Note: the PDK is modified. The flow below ran on ASAP7 with modified .lib files, in which the cells' delays, pin capacitances and power were randomly rescaled. The results are therefore not those of the original ASAP7. The other PDK files (.lef, .gds, wire RC) are unchanged.

## config.mk

```make
export PLATFORM = asap7
export DESIGN_NAME = jk_mod_counter
export DESIGN_NICKNAME = d
export VERILOG_FILES = /design/src/rtl/jk_counter_pkg.sv /design/src/rtl/jk_mod_counter_jk_bit_cell.sv /design/src/rtl/jk_mod_counter.sv
export SDC_FILE = /design/constraint.sdc
export NUM_CORES = 1
export LEC_CHECK = 0
export BUFFER_PORTS_ARGS = -buffer_cell BUFx2_ASAP7_75t_R
export CORE_MARGIN = 1.2
export CORE_UTILIZATION = 45
export CORNER = TC
export DETAILED_ROUTE_END_ITERATION = 16
export HOLD_SLACK_MARGIN = 10.0
export PLACE_DENSITY = 0.72
export SKIP_CTS_REPAIR_TIMING = 1
export SYNTH_ARGS = -nofsm -noshare
export SYNTH_HDL_FRONTEND = slang
export SYNTH_SLANG_ARGS = --single-unit
export TC_NLDM_LIB_FILES = /design/modified/asap7sc7p5t_AO_RVT_TT_nldm_211120.lib /design/modified/asap7sc7p5t_INVBUF_RVT_TT_nldm_220122.lib /design/modified/asap7sc7p5t_OA_RVT_TT_nldm_211120.lib /design/modified/asap7sc7p5t_SIMPLE_RVT_TT_nldm_211120.lib /design/modified/asap7sc7p5t_SEQ_RVT_TT_nldm_220123.lib
```

## constraint.sdc

```tcl
# times in ps, capacitances in fF
create_clock -name Clk_In -period 316 [get_ports Clk_In]
set_input_delay 63.2 -clock Clk_In [delete_from_list [all_inputs] [get_ports Clk_In]]
set_output_delay 63.2 -clock Clk_In [all_outputs]
set_load 10 [all_outputs]
```

## src/rtl/jk_counter_pkg.sv

```systemverilog
// Shared constants for the JK-cell modulo counter.
// JK excitation codes, direction codes, excitation helper.
package jk_counter_pkg;

  typedef logic [1:0] jk_t;

  localparam jk_t JK_HOLD   = 2'b00;
  localparam jk_t JK_CLEAR  = 2'b01;
  localparam jk_t JK_SET    = 2'b10;
  localparam jk_t JK_TOGGLE = 2'b11;

  localparam logic DIR_DOWN = 1'b0;
  localparam logic DIR_UP   = 1'b1;

  // Toggle exactly the bits that must change.
  function automatic jk_t jk_excite(
    input logic cur,
    input logic nxt
  );
    return (cur != nxt) ? JK_TOGGLE : JK_HOLD;
  endfunction

endpackage

```

## src/rtl/jk_mod_counter_jk_bit_cell.sv

```systemverilog
// Single falling-edge JK storage bit.
// Async active-high reset to 0, Q and Qb outputs.
module jk_bit_cell
  import jk_counter_pkg::*;
(
  input  logic clk_i,
  input  logic rst_i,
  input  logic j_i,
  input  logic k_i,
  output logic q_o,
  output logic qb_o
);

  logic q_q;
  logic q_d;

  // JK characteristic equation
  always_comb begin
    q_d = q_q;
    unique case ({j_i, k_i})
      JK_HOLD:   q_d = q_q;
      JK_CLEAR:  q_d = 1'b0;
      JK_SET:    q_d = 1'b1;
      JK_TOGGLE: q_d = ~q_q;
      default:   q_d = q_q;
    endcase
  end

  // State bit, falling edge, async reset
  always_ff @(negedge clk_i or posedge rst_i) begin
    if (rst_i) q_q <= 1'b0;
    else       q_q <= q_d;
  end

  assign q_o  = q_q;
  assign qb_o = ~q_q;

endmodule

```

## src/rtl/jk_mod_counter.sv

```systemverilog
// Modulo-N up/down counter on per-bit JK cells.
// Falling-edge; terminal count cascades into next stage.
module jk_mod_counter
  import jk_counter_pkg::*;
#(
  parameter int WIDTH   = 4,
  parameter int MODULUS = 10
) (
  input  logic             Clk_In,
  input  logic             Reset_In,
  input  logic             Enable_In,
  input  logic             Up_Down_In,
  input  logic             Load_In,
  input  logic [WIDTH-1:0] Load_Value_In,
  output logic [WIDTH-1:0] Count_Out,
  output logic             Terminal_Count_Out,
  output logic             Wrap_Out
);

  if (MODULUS < 2) begin : g_bad_mod
    $error("jk_mod_counter: MODULUS must be >= 2");
  end

  if ((2 ** WIDTH) < MODULUS) begin : g_bad_width
    $error("jk_mod_counter: WIDTH too small");
  end

  localparam logic [WIDTH-1:0] CNT_MAX =
    WIDTH'(MODULUS - 1);

  logic [WIDTH-1:0] count_q;
  logic [WIDTH-1:0] count_qb;
  logic [WIDTH-1:0] count_d;
  logic             wrap_q;
  logic             wrap_d;
  logic             at_max;
  logic             at_zero;
  logic             load_ok;
  logic             go_up;
  logic             go_dn;

  assign at_max  = (count_q == CNT_MAX);
  assign at_zero = &count_qb;
  assign load_ok = 32'(Load_Value_In) < 32'(MODULUS);
  assign go_up   = !Load_In && Enable_In &&
                   (Up_Down_In == DIR_UP);
  assign go_dn   = !Load_In && Enable_In &&
                   (Up_Down_In == DIR_DOWN);

  // Next count and wrap flag: load > count > hold
  always_comb begin
    count_d = count_q;
    wrap_d  = 1'b0;
    unique case (1'b1)
      Load_In: begin
        count_d = load_ok ? Load_Value_In : '0;
      end
      go_up: begin
        if (at_max) begin
          count_d = '0;
          wrap_d  = 1'b1;
        end else begin
          count_d = count_q + 1'b1;
        end
      end
      go_dn: begin
        if (at_zero) begin
          count_d = CNT_MAX;
          wrap_d  = 1'b1;
        end else begin
          count_d = count_q - 1'b1;
        end
      end
      default: begin
        count_d = count_q;
      end
    endcase
  end

  for (genvar i = 0; i < WIDTH; i++) begin : g_bit
    jk_t jk;
    assign jk = jk_excite(count_q[i], count_d[i]);
    jk_bit_cell u_cell (
      .clk_i (Clk_In),
      .rst_i (Reset_In),
      .j_i   (jk[1]),
      .k_i   (jk[0]),
      .q_o   (count_q[i]),
      .qb_o  (count_qb[i])
    );
  end

  // Wrap pulse register, falling edge, async reset
  always_ff @(negedge Clk_In or posedge Reset_In) begin
    if (Reset_In) wrap_q <= 1'b0;
    else          wrap_q <= wrap_d;
  end

  assign Count_Out          = count_q;
  assign Wrap_Out           = wrap_q;
  assign Terminal_Count_Out =
    (Up_Down_In == DIR_UP) ? at_max : at_zero;

endmodule

```

## asap7_excerpts/config.mk

```make
# Excerpt of asap7/config.mk
# The design's config.mk overrides what is set with ?=.
export DONT_USE_CELLS          = *x1p*_ASAP7* *xp*_ASAP7*
export DONT_USE_CELLS          += SDF* ICG*
export IO_PLACER_H             ?= M4
export IO_PLACER_V             ?= M5
export MIN_ROUTING_LAYER       ?= M2
export MIN_CLK_ROUTING_LAYER   ?= M4
export MAX_ROUTING_LAYER       ?= M7
```

## asap7_excerpts/tech.lef

```lef
# Excerpt of asap7/lef/asap7_tech_1x_201209.lef
LAYER M1
  TYPE ROUTING ;
  DIRECTION VERTICAL ;
  PITCH 0.036 ;
  WIDTH 0.018 ;
END M1
LAYER M2
  TYPE ROUTING ;
  DIRECTION HORIZONTAL ;
  WIDTH 0.018 ;
  PITCH 0.045 0.036 ;
END M2
LAYER M3
  TYPE ROUTING ;
  DIRECTION VERTICAL ;
  PITCH 0.036 ;
  WIDTH 0.018 ;
END M3
LAYER M4
  TYPE ROUTING ;
  DIRECTION HORIZONTAL ;
  PITCH 0.048 ;
  WIDTH 0.024 ;
END M4
LAYER M5
  TYPE ROUTING ;
  DIRECTION VERTICAL ;
  PITCH 0.048 ;
  WIDTH 0.024 ;
END M5
LAYER M6
  TYPE ROUTING ;
  DIRECTION HORIZONTAL ;
  PITCH 0.064 ;
  WIDTH 0.032 ;
END M6
LAYER M7
  TYPE ROUTING ;
  DIRECTION VERTICAL ;
  PITCH 0.064 ;
  WIDTH 0.032 ;
  TYPE ROUTING ;
  DIRECTION VERTICAL ;
END M7
# Excerpt of asap7/lef/asap7sc7p5t_28_R_1x_220121a.lef
SITE asap7sc7p5t
  CLASS CORE ;
  SIZE 0.054 BY 0.270 ;
END asap7sc7p5t
```

## asap7_excerpts/setRC.tcl

```tcl
# Excerpt of asap7/setRC.tcl
# Resistance in kohm and capacitance in fF, per um of wire. Final timing uses extracted values instead.
set_layer_rc -layer M2 -resistance 4.62311E-02 -capacitance 1.84542E-01
set_layer_rc -layer M3 -resistance 3.63251E-02 -capacitance 1.53955E-01
set_layer_rc -layer M4 -resistance 2.03083E-02 -capacitance 1.89434E-01
set_layer_rc -layer M5 -resistance 1.93005E-02 -capacitance 1.71593E-01
set_layer_rc -layer M6 -resistance 1.18619E-02 -capacitance 1.76146E-01
set_layer_rc -layer M7 -resistance 1.25311E-02 -capacitance 1.47030E-01
set_wire_rc -signal -resistance 3.23151E-02 -capacitance 1.73323E-01
set_wire_rc -clock -resistance 5.13971E-02 -capacitance 1.44549E-01
```

## asap7_excerpts/modified/cells.lib

```liberty
/* Modified .lib (not the original ASAP7 values) */
/* An excerpt, not the whole library; the values are the modified ones that the flow read. Cells:
   for some kinds of gate, the type with the most total area after synthesis of run 1. The tables
   are samples, cut to their first index points. Units and nominal conditions, the same in each
   file, are given once. Other cells, attributes and tables are omitted. */
/* /design/modified/asap7sc7p5t_AO_RVT_TT_nldm_211120.lib (modified) */
library (asap7sc7p5t_AO_RVT_TT_nldm_211120) {
  delay_model : table_lookup;
  capacitive_load_unit (1,ff);
  leakage_power_unit : "1pW";
  time_unit : "1ps";
  voltage_unit : "1V";
  nom_voltage : 0.7;
  lu_table_template (delay_template_7x7_x1) {
    variable_1 : input_net_transition;
    variable_2 : total_output_net_capacitance;
  }
  cell (AO32x1_ASAP7_75t_R) {
    area : 0.11664;
    leakage_power () {
      value : 95.1584;
    }
    pin (Y) {
      direction : output;
      function : "(A1 * A2 * A3) + (B1 * B2)";
      max_capacitance : 46.08;
      timing () {
        related_pin : "A1";
        timing_sense : positive_unate;
        timing_type : combinational;
        cell_rise (delay_template_7x7_x1) {
          index_1 ("5, 10");
          index_2 ("0.72, 1.44, 2.88");
          values ( \
            "28.1592, 32.8296, 41.0122", \
            "29.8049, 34.5435, 42.7232" \
          );
        }
      }
    }
    pin (A1) {
      direction : input;
      capacitance : 0.527519;
      rise_capacitance : 0.523437;
      fall_capacitance : 0.527519;
    }
    pin (A2) {
      direction : input;
      capacitance : 0.437716;
      rise_capacitance : 0.437716;
      fall_capacitance : 0.433841;
    }
    pin (A3) {
      direction : input;
      capacitance : 0.488593;
      rise_capacitance : 0.488593;
      fall_capacitance : 0.484104;
    }
    pin (B1) {
      direction : input;
      capacitance : 0.465204;
      rise_capacitance : 0.465204;
      fall_capacitance : 0.465189;
    }
    pin (B2) {
      direction : input;
      capacitance : 0.42119;
      rise_capacitance : 0.42119;
      fall_capacitance : 0.415248;
    }
  }
}
/* /design/modified/asap7sc7p5t_INVBUF_RVT_TT_nldm_220122.lib (modified) */
library (asap7sc7p5t_INVBUF_RVT_TT_nldm_211120) {
  lu_table_template (delay_template_7x7_x1) {
    variable_1 : input_net_transition;
    variable_2 : total_output_net_capacitance;
  }
  power_lut_template (power_template_7x7_x1) {
    variable_1 : input_transition_time;
    variable_2 : total_output_net_capacitance;
  }
  cell (BUFx12f_ASAP7_75t_R) {
    area : 0.26244;
    leakage_power () {
      value : 499.312;
    }
    pin (Y) {
      direction : output;
      function : "A";
      max_capacitance : 368.64;
      timing () {
        related_pin : "A";
        timing_sense : positive_unate;
        timing_type : combinational;
        cell_rise (delay_template_7x7_x1) {
          index_1 ("5, 10");
          index_2 ("5.76, 11.52");
          values ( \
            "13.3639, 15.6422", \
            "14.9257, 17.2014" \
          );
        }
      }
      internal_power () {
        related_pin : "A";
        rise_power (power_template_7x7_x1) {
          index_1 ("5, 10");
          index_2 ("5.76, 11.52");
          values ( \
            "0.727271, 0.757553", \
            "0.715051, 0.742856" \
          );
        }
      }
    }
    pin (A) {
      direction : input;
      capacitance : 2.31945;
      rise_capacitance : 2.31945;
      fall_capacitance : 2.318;
    }
  }
  cell (INVx1_ASAP7_75t_R) {
    area : 0.04374;
    leakage_power () {
      value : 26.6026;
    }
    pin (Y) {
      direction : output;
      function : "!A";
      max_capacitance : 46.08;
      timing () {
        related_pin : "A";
        timing_sense : negative_unate;
        timing_type : combinational;
        cell_rise (delay_template_7x7_x1) {
          index_1 ("5, 10, 20");
          index_2 ("0.72, 1.44, 2.88");
          values ( \
            "7.04529, 10.0381, 15.887", \
            "8.87335, 11.8482, 17.6592", \
            "11.8251, 15.574, 21.5879" \
          );
        }
      }
      internal_power () {
        related_pin : "A";
        rise_power (power_template_7x7_x1) {
          index_1 ("5, 10, 20");
          index_2 ("0.72, 1.44");
          values ( \
            "0.11185, 0.114776", \
            "0.106938, 0.109699", \
            "0.105216, 0.106961" \
          );
        }
      }
    }
    pin (A) {
      direction : input;
      capacitance : 0.68812;
      rise_capacitance : 0.68812;
      fall_capacitance : 0.687808;
    }
  }
}
/* /design/modified/asap7sc7p5t_OA_RVT_TT_nldm_211120.lib (modified) */
library (asap7sc7p5t_OA_RVT_TT_nldm_211120) {
  lu_table_template (delay_template_7x7_x1) {
    variable_1 : input_net_transition;
    variable_2 : total_output_net_capacitance;
  }
  cell (OA21x2_ASAP7_75t_R) {
    area : 0.10206;
    leakage_power () {
      value : 151.149;
    }
    pin (Y) {
      direction : output;
      function : "(A1 * B) + (A2 * B)";
      max_capacitance : 92.16;
      timing () {
        related_pin : "A1";
        timing_sense : positive_unate;
        timing_type : combinational;
        cell_rise (delay_template_7x7_x1) {
          index_1 ("5, 10");
          index_2 ("1.44, 2.88");
          values ( \
            "18.3004, 21.5", \
            "19.6199, 22.8174" \
          );
        }
      }
    }
    pin (A1) {
      direction : input;
      capacitance : 0.64898;
      rise_capacitance : 0.64016;
      fall_capacitance : 0.64898;
    }
    pin (A2) {
      direction : input;
      capacitance : 0.684322;
      rise_capacitance : 0.683191;
      fall_capacitance : 0.684322;
    }
    pin (B) {
      direction : input;
      capacitance : 0.670005;
      rise_capacitance : 0.670005;
      fall_capacitance : 0.66118;
    }
  }
}
/* /design/modified/asap7sc7p5t_SIMPLE_RVT_TT_nldm_211120.lib (modified) */
library (asap7sc7p5t_SIMPLE_RVT_TT_nldm_211120) {
  lu_table_template (delay_template_7x7_x1) {
    variable_1 : input_net_transition;
    variable_2 : total_output_net_capacitance;
  }
  cell (AND3x1_ASAP7_75t_R) {
    area : 0.08748;
    leakage_power () {
      value : 55.418;
    }
    pin (Y) {
      direction : output;
      function : "(A * B * C)";
      max_capacitance : 46.08;
      timing () {
        related_pin : "A";
        timing_sense : positive_unate;
        timing_type : combinational;
        cell_rise (delay_template_7x7_x1) {
          index_1 ("5, 10, 20");
          index_2 ("0.72, 1.44");
          values ( \
            "23.2174, 27.2267", \
            "24.5909, 28.6504", \
            "27.629, 31.5718" \
          );
        }
      }
    }
    pin (A) {
      direction : input;
      capacitance : 0.631038;
      rise_capacitance : 0.630339;
      fall_capacitance : 0.631038;
    }
    pin (B) {
      direction : input;
      capacitance : 0.591726;
      rise_capacitance : 0.591726;
      fall_capacitance : 0.578978;
    }
    pin (C) {
      direction : input;
      capacitance : 0.59095;
      rise_capacitance : 0.59095;
      fall_capacitance : 0.577026;
    }
  }
  cell (NAND2x1_ASAP7_75t_R) {
    area : 0.08748;
    leakage_power () {
      value : 52.9166;
    }
    pin (Y) {
      direction : output;
      function : "(!A) + (!B)";
      max_capacitance : 46.08;
      timing () {
        related_pin : "A";
        timing_sense : negative_unate;
        timing_type : combinational;
        cell_rise (delay_template_7x7_x1) {
          index_1 ("5, 10, 20");
          index_2 ("0.72, 1.44");
          values ( \
            "11.311, 14.542", \
            "13.1808, 16.5179", \
            "17.1683, 20.4424" \
          );
        }
      }
    }
    pin (A) {
      direction : input;
      capacitance : 1.22783;
      rise_capacitance : 1.22783;
      fall_capacitance : 1.18292;
    }
    pin (B) {
      direction : input;
      capacitance : 1.22801;
      rise_capacitance : 1.22617;
      fall_capacitance : 1.22801;
    }
  }
  cell (NOR2x1_ASAP7_75t_R) {
    area : 0.08748;
    leakage_power () {
      value : 42.6727;
    }
    pin (Y) {
      direction : output;
      function : "(!A * !B)";
      max_capacitance : 46.08;
      timing () {
        related_pin : "A";
        timing_sense : negative_unate;
        timing_type : combinational;
        cell_rise (delay_template_7x7_x1) {
          index_1 ("5, 10, 20");
          index_2 ("0.72, 1.44, 2.88");
          values ( \
            "9.11622, 11.872, 17.301", \
            "10.5931, 13.3707, 18.8279", \
            "12.938, 16.0287, 21.5152" \
          );
        }
      }
    }
    pin (A) {
      direction : input;
      capacitance : 1.04141;
      rise_capacitance : 1.00229;
      fall_capacitance : 1.04141;
    }
    pin (B) {
      direction : input;
      capacitance : 1.05787;
      rise_capacitance : 1.05787;
      fall_capacitance : 1.0553;
    }
  }
  cell (OR2x2_ASAP7_75t_R) {
    area : 0.08748;
    leakage_power () {
      value : 63.0781;
    }
    pin (Y) {
      direction : output;
      function : "(A) + (B)";
      max_capacitance : 92.16;
      timing () {
        related_pin : "A";
        timing_sense : positive_unate;
        timing_type : combinational;
        cell_rise (delay_template_7x7_x1) {
          index_1 ("5, 10, 20");
          index_2 ("1.44, 2.88, 5.76");
          values ( \
            "16.8211, 19.8883, 25.3751", \
            "18.425, 21.5067, 26.996", \
            "21.4864, 24.5283, 30.0154" \
          );
        }
      }
    }
    pin (A) {
      direction : input;
      capacitance : 0.562456;
      rise_capacitance : 0.549958;
      fall_capacitance : 0.562456;
    }
    pin (B) {
      direction : input;
      capacitance : 0.578048;
      rise_capacitance : 0.578048;
      fall_capacitance : 0.57671;
    }
  }
  cell (TIEHIx1_ASAP7_75t_R) {
    area : 0.04374;
    leakage_power () {
      value : 0.499795;
    }
    pin (H) {
      direction : output;
      function : "1";
    }
  }
  cell (XOR2x1_ASAP7_75t_R) {
    area : 0.17496;
    leakage_power () {
      value : 97.4698;
    }
    pin (Y) {
      direction : output;
      function : "(A * !B) + (!A * B)";
      max_capacitance : 46.08;
      timing () {
        related_pin : "A";
        timing_sense : positive_unate;
        timing_type : combinational;
        when : "!B";
        cell_rise (delay_template_7x7_x1) {
          index_1 ("5, 10");
          index_2 ("0.72, 1.44, 2.88");
          values ( \
            "25.2686, 29.9032, 38.5346", \
            "27.7821, 32.3259, 40.9854" \
          );
        }
      }
    }
    pin (A) {
      direction : input;
      capacitance : 1.62533;
      rise_capacitance : 1.62533;
      fall_capacitance : 1.60797;
    }
    pin (B) {
      direction : input;
      capacitance : 1.62916;
      rise_capacitance : 1.62916;
      fall_capacitance : 1.58446;
    }
  }
}
/* /design/modified/asap7sc7p5t_SEQ_RVT_TT_nldm_220123.lib (modified) */
library (asap7sc7p5t_SEQ_RVT_TT_nldm_220123) {
  lu_table_template (delay_template_7x7) {
    variable_1 : input_net_transition;
    variable_2 : total_output_net_capacitance;
  }
  power_lut_template (passive_power_template_7x1) {
    variable_1 : input_transition_time;
  }
  cell (DFFASRHQNx1_ASAP7_75t_R) {
    area : 0.37908;
    leakage_power () {
      value : 199.103;
    }
    pin (QN) {
      direction : output;
      function : "IQN";
      max_capacitance : 46.08;
      timing () {
        related_pin : "CLK";
        timing_sense : non_unate;
        timing_type : rising_edge;
        cell_rise (delay_template_7x7) {
          index_1 ("5, 10");
          index_2 ("0.72, 1.44, 2.88");
          values ( \
            "54.3632, 59.861, 68.9017", \
            "56.1913, 61.6873, 70.7342" \
          );
        }
      }
    }
    pin (CLK) {
      direction : input;
      capacitance : 0.50456;
      rise_capacitance : 0.50456;
      fall_capacitance : 0.502595;
      internal_power () {
        when : "(!D * !RESETN * !SETN * !QN)";
        rise_power (passive_power_template_7x1) {
          index_1 ("5, 10");
          values ( \
            "0.309736, 0.306365" \
          );
        }
      }
    }
    pin (D) {
      direction : input;
      capacitance : 0.61223;
      rise_capacitance : 0.61223;
      fall_capacitance : 0.609043;
    }
    pin (RESETN) {
      direction : input;
      capacitance : 0.806371;
      rise_capacitance : 0.806371;
      fall_capacitance : 0.803683;
    }
    pin (SETN) {
      direction : input;
      capacitance : 1.1766;
      rise_capacitance : 1.17419;
      fall_capacitance : 1.1766;
    }
    ff (IQN,IQNN) {
      clear : "!SETN";
      clocked_on : "CLK";
      next_state : "!D";
      preset : "!RESETN";
    }
  }
}
```

# results with the modified .lib
## The excerpt's cells in the synthesized netlist of run 1

Cells by type:

| library cell | count | area of all instances (µm²) |
|---|---|---|
| DFFASRHQNx1 | 5 | 1.895 |
| BUFx12f | 2 | 0.525 |
| INVx1 | 12 | 0.525 |
| AND3x1 | 5 | 0.437 |
| AO32x1 | 3 | 0.350 |
| NAND2x1 | 4 | 0.350 |
| NOR2x1 | 4 | 0.350 |
| OA21x2 | 3 | 0.306 |
| XOR2x1 | 1 | 0.175 |
| OR2x2 | 1 | 0.087 |
| TIEHIx1 | 1 | 0.044 |
| types not in the excerpt (11) | 22 | 2.289 |
| all cells | 63 | 7.334 |

# results with the modified .lib
==> flow_metrics.py, run 1 <==
metrics = {
    "outcome": {
        "status": "complete, but fails checks",
        "violations": "setup timing",
    },
    "layout": {
        "area_growth_pct": 67.4,
        "layout-drive-gt1-share_pct": 55.8,
        "fin_area_um2": 12.3,
        "n_antenna_cell": 0,
        "fin_nets": 114,
    },
    "die": {
        "die_w_um": 6.44,
        "dieArea_um2": 41.4,
        "row_count": 14,
        "core_area_um2": 14.9,
        "die_h_um": 6.44,
        "start_util_pct": 49.2,
        "ios": 15,
    },
    "place": {
        "placed_area_um2": 10.7,
        "dp_hpwl_um": 129,
        "io_buffers": 14,
        "routabilityCongestion": 0.495,
    },
    "clocking": {
        "clock_sinks": 5,
        "clockBufferDepth": 2,
        "cts-htree-levels": 1,
        "cts_root_buffer": "BUFx2",
        "path_clk_slew_ps": 9,
        "numCtsBuffers": 3,
        "clock_latency_ps": 43,
        "cts_tree": "built",
    },
    "grt": {
        "grt_max_degree": 7,
        "grt_use_total_pct": 5.04,
        "m3_usage_pct": 8.66,
        "grt_pass1_wl_um": 258,
        "grt_pass1_vias": 664,
        "gr-max-usage-layer": "M2",
        "grt_use_m2_pct": 10.2,
        "grt_overflow": 0,
        "grt_use_m4_pct": 1.61,
    },
    "critical_path": {
        "startpoint": "g_bit[2].u_cell.q_o",
        "worst_ep_required_time_ps": 253,
        "crit_cells": 4,
        "worstSetupPathType": "reg -> out",
        "path_cells": "AND2x4 -> AND3x1 -> AO21x2 -> BUFx6f",
        "crit_path_end": "Terminal_Count_Out",
        "cp_slowest_cell": "DFFASRHQNx1",
        "r2r-end": "g_bit[2].u_cell.q_o",
        "r2r_start": "g_bit[2].u_cell.q_o",
        "path_buf_inv": 1,
        "worst-path-max-fanout": 4,
        "critPathMaxStageDelay_ps": 74,
        "worstRegToRegCells": 6,
        "end_kind": "output pin",
        "path_delay_family": "flip-flops",
        "start_kind": "flop",
        "crit_arrival_ps": 383,
        "rrSetupSlack_ps": 64,
    },
    "power_and_ir_drop": {
        "ir_drop_uv": 2500,
        "leakagePower_nw": 6.77,
        "powerDensity_nw_per_um2": 8080,
    },
    "timing": {
        "fin_skew_ps": 3.01,
        "finalSetupViolCount": 7,
        "tns_ps": -490,
        "fin_ws_ps": -130,
        "maxSlewHeadroom_pct": 85.3,
        "rsz0062_at_grt": "yes",
        "tightestPinTransition_ps": 47.1,
        "hold_viol_final": 0,
        "drv_slew": 0,
    },
    "routing": {
        "final_antenna_net_count": 0,
        "first_iter_violations": 8,
        "wl_per_cell_um": 1.25,
        "wl_m4_um": 18,
        "wirelength_um": 165,
        "vias": 727,
        "m2Wirelength_um": 58,
        "dr.pass1.iters": 2,
        "wl_m3_um": 74,
        "via_per_inst": 5.51,
        "drc_errors": 0,
    },
    "yosys": {
        "synth_most_common_cell": "INVx1",
        "synth_area_leaders": "DFFASRHQNx1, BUFx12f, INVx1, AND3x1, BUFx2",
        "synth_cells": 63,
        "synth.distinct_cells": 22,
        "synth_async_sr_flop_share_pct": 100,
        "avgSynthCellArea_um2": 0.116,
        "synth_warnings": 1,
        "yosysTopAreaCell": "DFFASRHQNx1",
        "yosysSeqAreaShare_pct": 25.8,
        "ys.flop_type": "DFFASRHQNx1",
        "synth.cell_area_um2": 7.33,
        "synth_common_cells": "INVx1, AND3x1, BUFx2, DFFASRHQNx1",
        "ys_ff_latch": 5,
        "synth.top_cell.area_share_pct": 25.8,
    },
    "run": {
        "maxCapViolations": 0,
    },
    "worst_hold_path": {
        "hold_class": "reg -> reg",
    },
}
## state kept, by name, summed over array words and instances (netlist names)
register	flops
g_bit.u_cell.q_o	4
Wrap_Out	1
## final cells by class
type	instances	area (um^2)
multi-input cells	38	4.21
repair buffers	36	3.69
fillers	71	2.62
flip-flops and latches	5	1.90
inverters	11	0.962
well taps	28	0.816
clock inverters	6	0.262
clock buffers	3	0.219
tie cells	5	0.219
## layout by cell type (no fill, tap or decap), drive strengths merged, types with 2 or more instances in the layout
cell and count:
TIEHI 5, AO221 2, OA211 2, AND3 5, BUF 39, INV 16, DFFASRHQN 5, AO32 3
AND2 3, AO21 4, OA21 3, AND4 2, NAND2 4, NOR2 4
## layer usage
layer | vias to the layer above | part of all wire [%]
M1 | 285 | -
M2 | 383 | 35
M3 | 46 | 45
M4 | 13 | 11
M5 | 0 | 8.5
M6 | 0 | 0
M7 | - | 0
## kinds of logic (layout without fill, tap and decap cells)
logic type	after synthesis	count (layout)	synth area share, %
simple gates	21	21	25.8
compound gates	16	16	26.0
other cells	1	5	0.596
xor+xnor	1	1	2.39
flops	5	5	25.8
buf+inv	19	56	19.3
## per-stage QoR
stage                     setup slack (ps)  hold WS, ps  utilization [%]  power, mW  cells
final                                 -130          114             82.4     0.0992    132
after global routing                  -137          117             82.4      0.104    132
after CTS                             -139          101             74.5     0.0914    126
after detailed placement             -92.3          100             71.5     0.0720    118
after global placement               -91.1         97.5             71.5     0.0718    118
after floorplan                      -85.2         86.2                -     0.0644     67
## power breakdown
| group | internal (mW) | switching [mW] | leakage, nW |
|---|---|---|---|
| logic | 0.0237 | 0.0302 | 6.02 |
| clock network | 0.0102 | 0.0138 | 0.205 |
| registers | 0.0187 | 0.00249 | 0.552 |
## worst min-delay path by stage
stage                                to  cells past startpoint                 from  slack (ps)
finish              g_bit[2].u_cell.q_o                      4  g_bit[2].u_cell.q_o         114
CTS                 g_bit[2].u_cell.q_o                      3  g_bit[2].u_cell.q_o         101
global route        g_bit[2].u_cell.q_o                      4  g_bit[2].u_cell.q_o         117
global placement    g_bit[2].u_cell.q_o                      3  g_bit[2].u_cell.q_o          97
floorplan           g_bit[2].u_cell.q_o                      3  g_bit[2].u_cell.q_o          86
detailed placement  g_bit[2].u_cell.q_o                      3  g_bit[2].u_cell.q_o         100
## worst reg2reg max path, delay by kind of cell, from the launching register on
family | cells | stage delay (ps)
compound gates | 2 | 60
simple gates | 2 | 69
flops | 1 | 74
buf+inv | 2 | 43
Power figures use the tool's default switching activity.
==> run 2: changes to the inputs <==
--- a/config.mk
+++ b/config.mk
@@ -12,6 +12,7 @@
 export DETAILED_ROUTE_END_ITERATION = 16
 export HOLD_SLACK_MARGIN = 10.0
 export PLACE_DENSITY = 0.72
+export REMOVE_ABC_BUFFERS = 1
 export SKIP_CTS_REPAIR_TIMING = 1
 export SYNTH_ARGS = -nofsm -noshare
 export SYNTH_HDL_FRONTEND = slang
# results with the modified .lib
==> run 2 against run 1 <==
  * The run still ends with setup timing unresolved
  * Sequential share of layout area increased by 0.89 points
  * Clock power about the same
  * Flip-flop and latch count stayed put
  * Largest cell class unchanged
  * Combinational power is 4.4% lower
  * Total power shrank 2.6%
  * Largest power group unchanged
  * Critical path type unchanged
  * First-iteration DRC count increased by 63%
  * Global-route usage fell by 0.23 points
  * Highest routed layer unchanged
  * Routed wire length up 0.61%
  * Worst hold slack worse by 9.6 ps
  * Core utilization shrank 4.5 points
==> flow_metrics.py, run 2 (synthesized netlist as in run 1, its figures left out) <==
metrics = {
    "outcome": {
        "status": "complete, but fails checks",
        "violations": "setup timing",
    },
    "die": {
        "start_util_pct": 49.2,
        "dieArea_um2": 41.4,
        "core_area_um2": 14.9,
        "row_count": 14,
        "ios": 15,
        "die_w_um": 6.44,
        "die_h_um": 6.44,
    },
    "timing": {
        "fin_skew_ps": 3.67,
        "fin_ws_ps": -131,
        "hold_viol_final": 0,
        "tightestPinTransition_ps": 45.3,
        "holdWs_ps": 104,
        "finalSetupViolCount": 7,
        "drv_slew": 0,
        "maxSlewHeadroom_pct": 85.8,
        "rsz0062_at_grt": "yes",
    },
    "critical_path": {
        "start_kind": "flop",
        "worstSetupPathType": "reg -> out",
        "crit_arrival_ps": 384,
        "worst_ep_required_time_ps": 253,
        "critPathMaxStageDelay_ps": 73,
        "cp_slowest_cell": "DFFASRHQNx1",
        "path_cells": "AND2x2 -> AND3x1 -> AO21x2 -> BUFx6f",
        "worst-path-max-fanout": 4,
        "end_kind": "output pin",
    },
    "run": {
        "maxCapViolations": 0,
    },
    "grt": {
        "grt_max_degree": 7,
        "grt_use_m2_pct": 8.81,
        "gr-max-usage-layer": "M3",
        "grt_use_total_pct": 4.81,
        "grt_pass1_wl_um": 255,
        "grt_use_m4_pct": 2.22,
        "grt_overflow": 0,
        "grt_pass1_vias": 678,
        "m3_usage_pct": 9.89,
    },
    "worst_hold_path": {
        "hold_class": "reg -> reg",
    },
    "place": {
        "routabilityCongestion": 0.543,
        "dp_hpwl_um": 131,
        "io_buffers": 14,
    },
    "clocking": {
        "clock_latency_ps": 43,
        "cts_tree": "built",
        "cts_root_buffer": "BUFx2",
        "clockBufferDepth": 2,
        "numCtsBuffers": 3,
        "path_clk_slew_ps": 9,
        "cts-htree-levels": 1,
        "clock_sinks": 5,
    },
    "layout": {
        "final_cell_mix": "BUFx3, INVx1, BUFx2",
        "fill_cells": 84,
        "largest_reg_flops": 4,
        "layout-drive-gt1-share_pct": 53.8,
        "seqCellArea_um2": 1.90,
        "n_antenna_cell": 0,
        "multi_input_area_um2": 3.98,
        "area_growth_pct": 58.2,
        "fin_nets": 114,
        "final_common_cell": "BUFx3",
    },
    "routing": {
        "wl_m3_um": 83,
        "dr.pass1.iters": 2,
        "final_antenna_net_count": 0,
        "first_iter_violations": 13,
        "via_per_inst": 5.48,
        "wirelength_um": 166,
        "vias": 723,
        "wl_m4_um": 14,
        "drc_errors": 0,
        "wl_per_cell_um": 1.26,
        "m2Wirelength_um": 60,
    },
    "power_and_ir_drop": {
        "ir_drop_uv": 2200,
        "leakagePower_nw": 6.48,
        "p_total_mw": 0.0966,
        "powerDensity_nw_per_um2": 8320,
    },
}
-- run 2: final cells by class --
type                       count  area share (%)
multi-input combinational     38            34.3
clock inverter                 6            2.26
timing repair buffer          36            31.0
tap                           28            7.04
inverter                      11            5.28
sequential                     5            16.3
tie                            5            1.88
clock buffer                   3            1.88
-- run 2: routing by layer --
metal / up-vias / share of wire [%]
M1: 285 / -
M2: 387 / 36
M3: 40 / 50
M4: 11 / 8.4
M5: 0 / 4.8
M6: 0 / 0
M7: - / 0
-- run 2: path summary, 6_finish.rpt --
check	from	endpoint	slack (ps)	depth (start not counted)
min in group asynchronous	Reset_In	g_bit[0].u_cell.q_o	183	2
max in group asynchronous	Reset_In	Wrap_Out	118	2
max	g_bit[2].u_cell.q_o	Terminal_Count_Out	-131	4
max reg2reg	g_bit[1].u_cell.q_o	g_bit[2].u_cell.q_o	58	7
min	g_bit[2].u_cell.q_o	g_bit[2].u_cell.q_o	104	3
min reg2reg	g_bit[2].u_cell.q_o	g_bit[2].u_cell.q_o	104	3
-- run 2: critical path, delay by kind of cell, from the launching register on --
family	cells	cell delay (ps)
AO/OA/AOI/OAI	1	35
buffers and inverters	1	22
flip-flops	1	73
AND/OR/NAND/NOR	2	52
-- run 2: per-stage QoR --
step	instances	setup WS [ps]	utilization (%)	TNS [ps]	area (um^2)
after floorplan	60	-115	-	-502	6.62
after detailed placement	121	-90.1	67.9	-537	10.1
final	132	-131	77.9	-484	11.6
after CTS	129	-138	70.8	-604	10.6
after global routing	132	-136	77.9	-514	11.6
after global placement	121	-88.0	67.9	-525	10.1
-- run 2: power breakdown --
group	leakage [nW]	switching, mW	internal, mW
sequential	0.552	0.00228	0.0187
combinational	5.72	0.0294	0.0222
clock	0.205	0.0138	0.0102
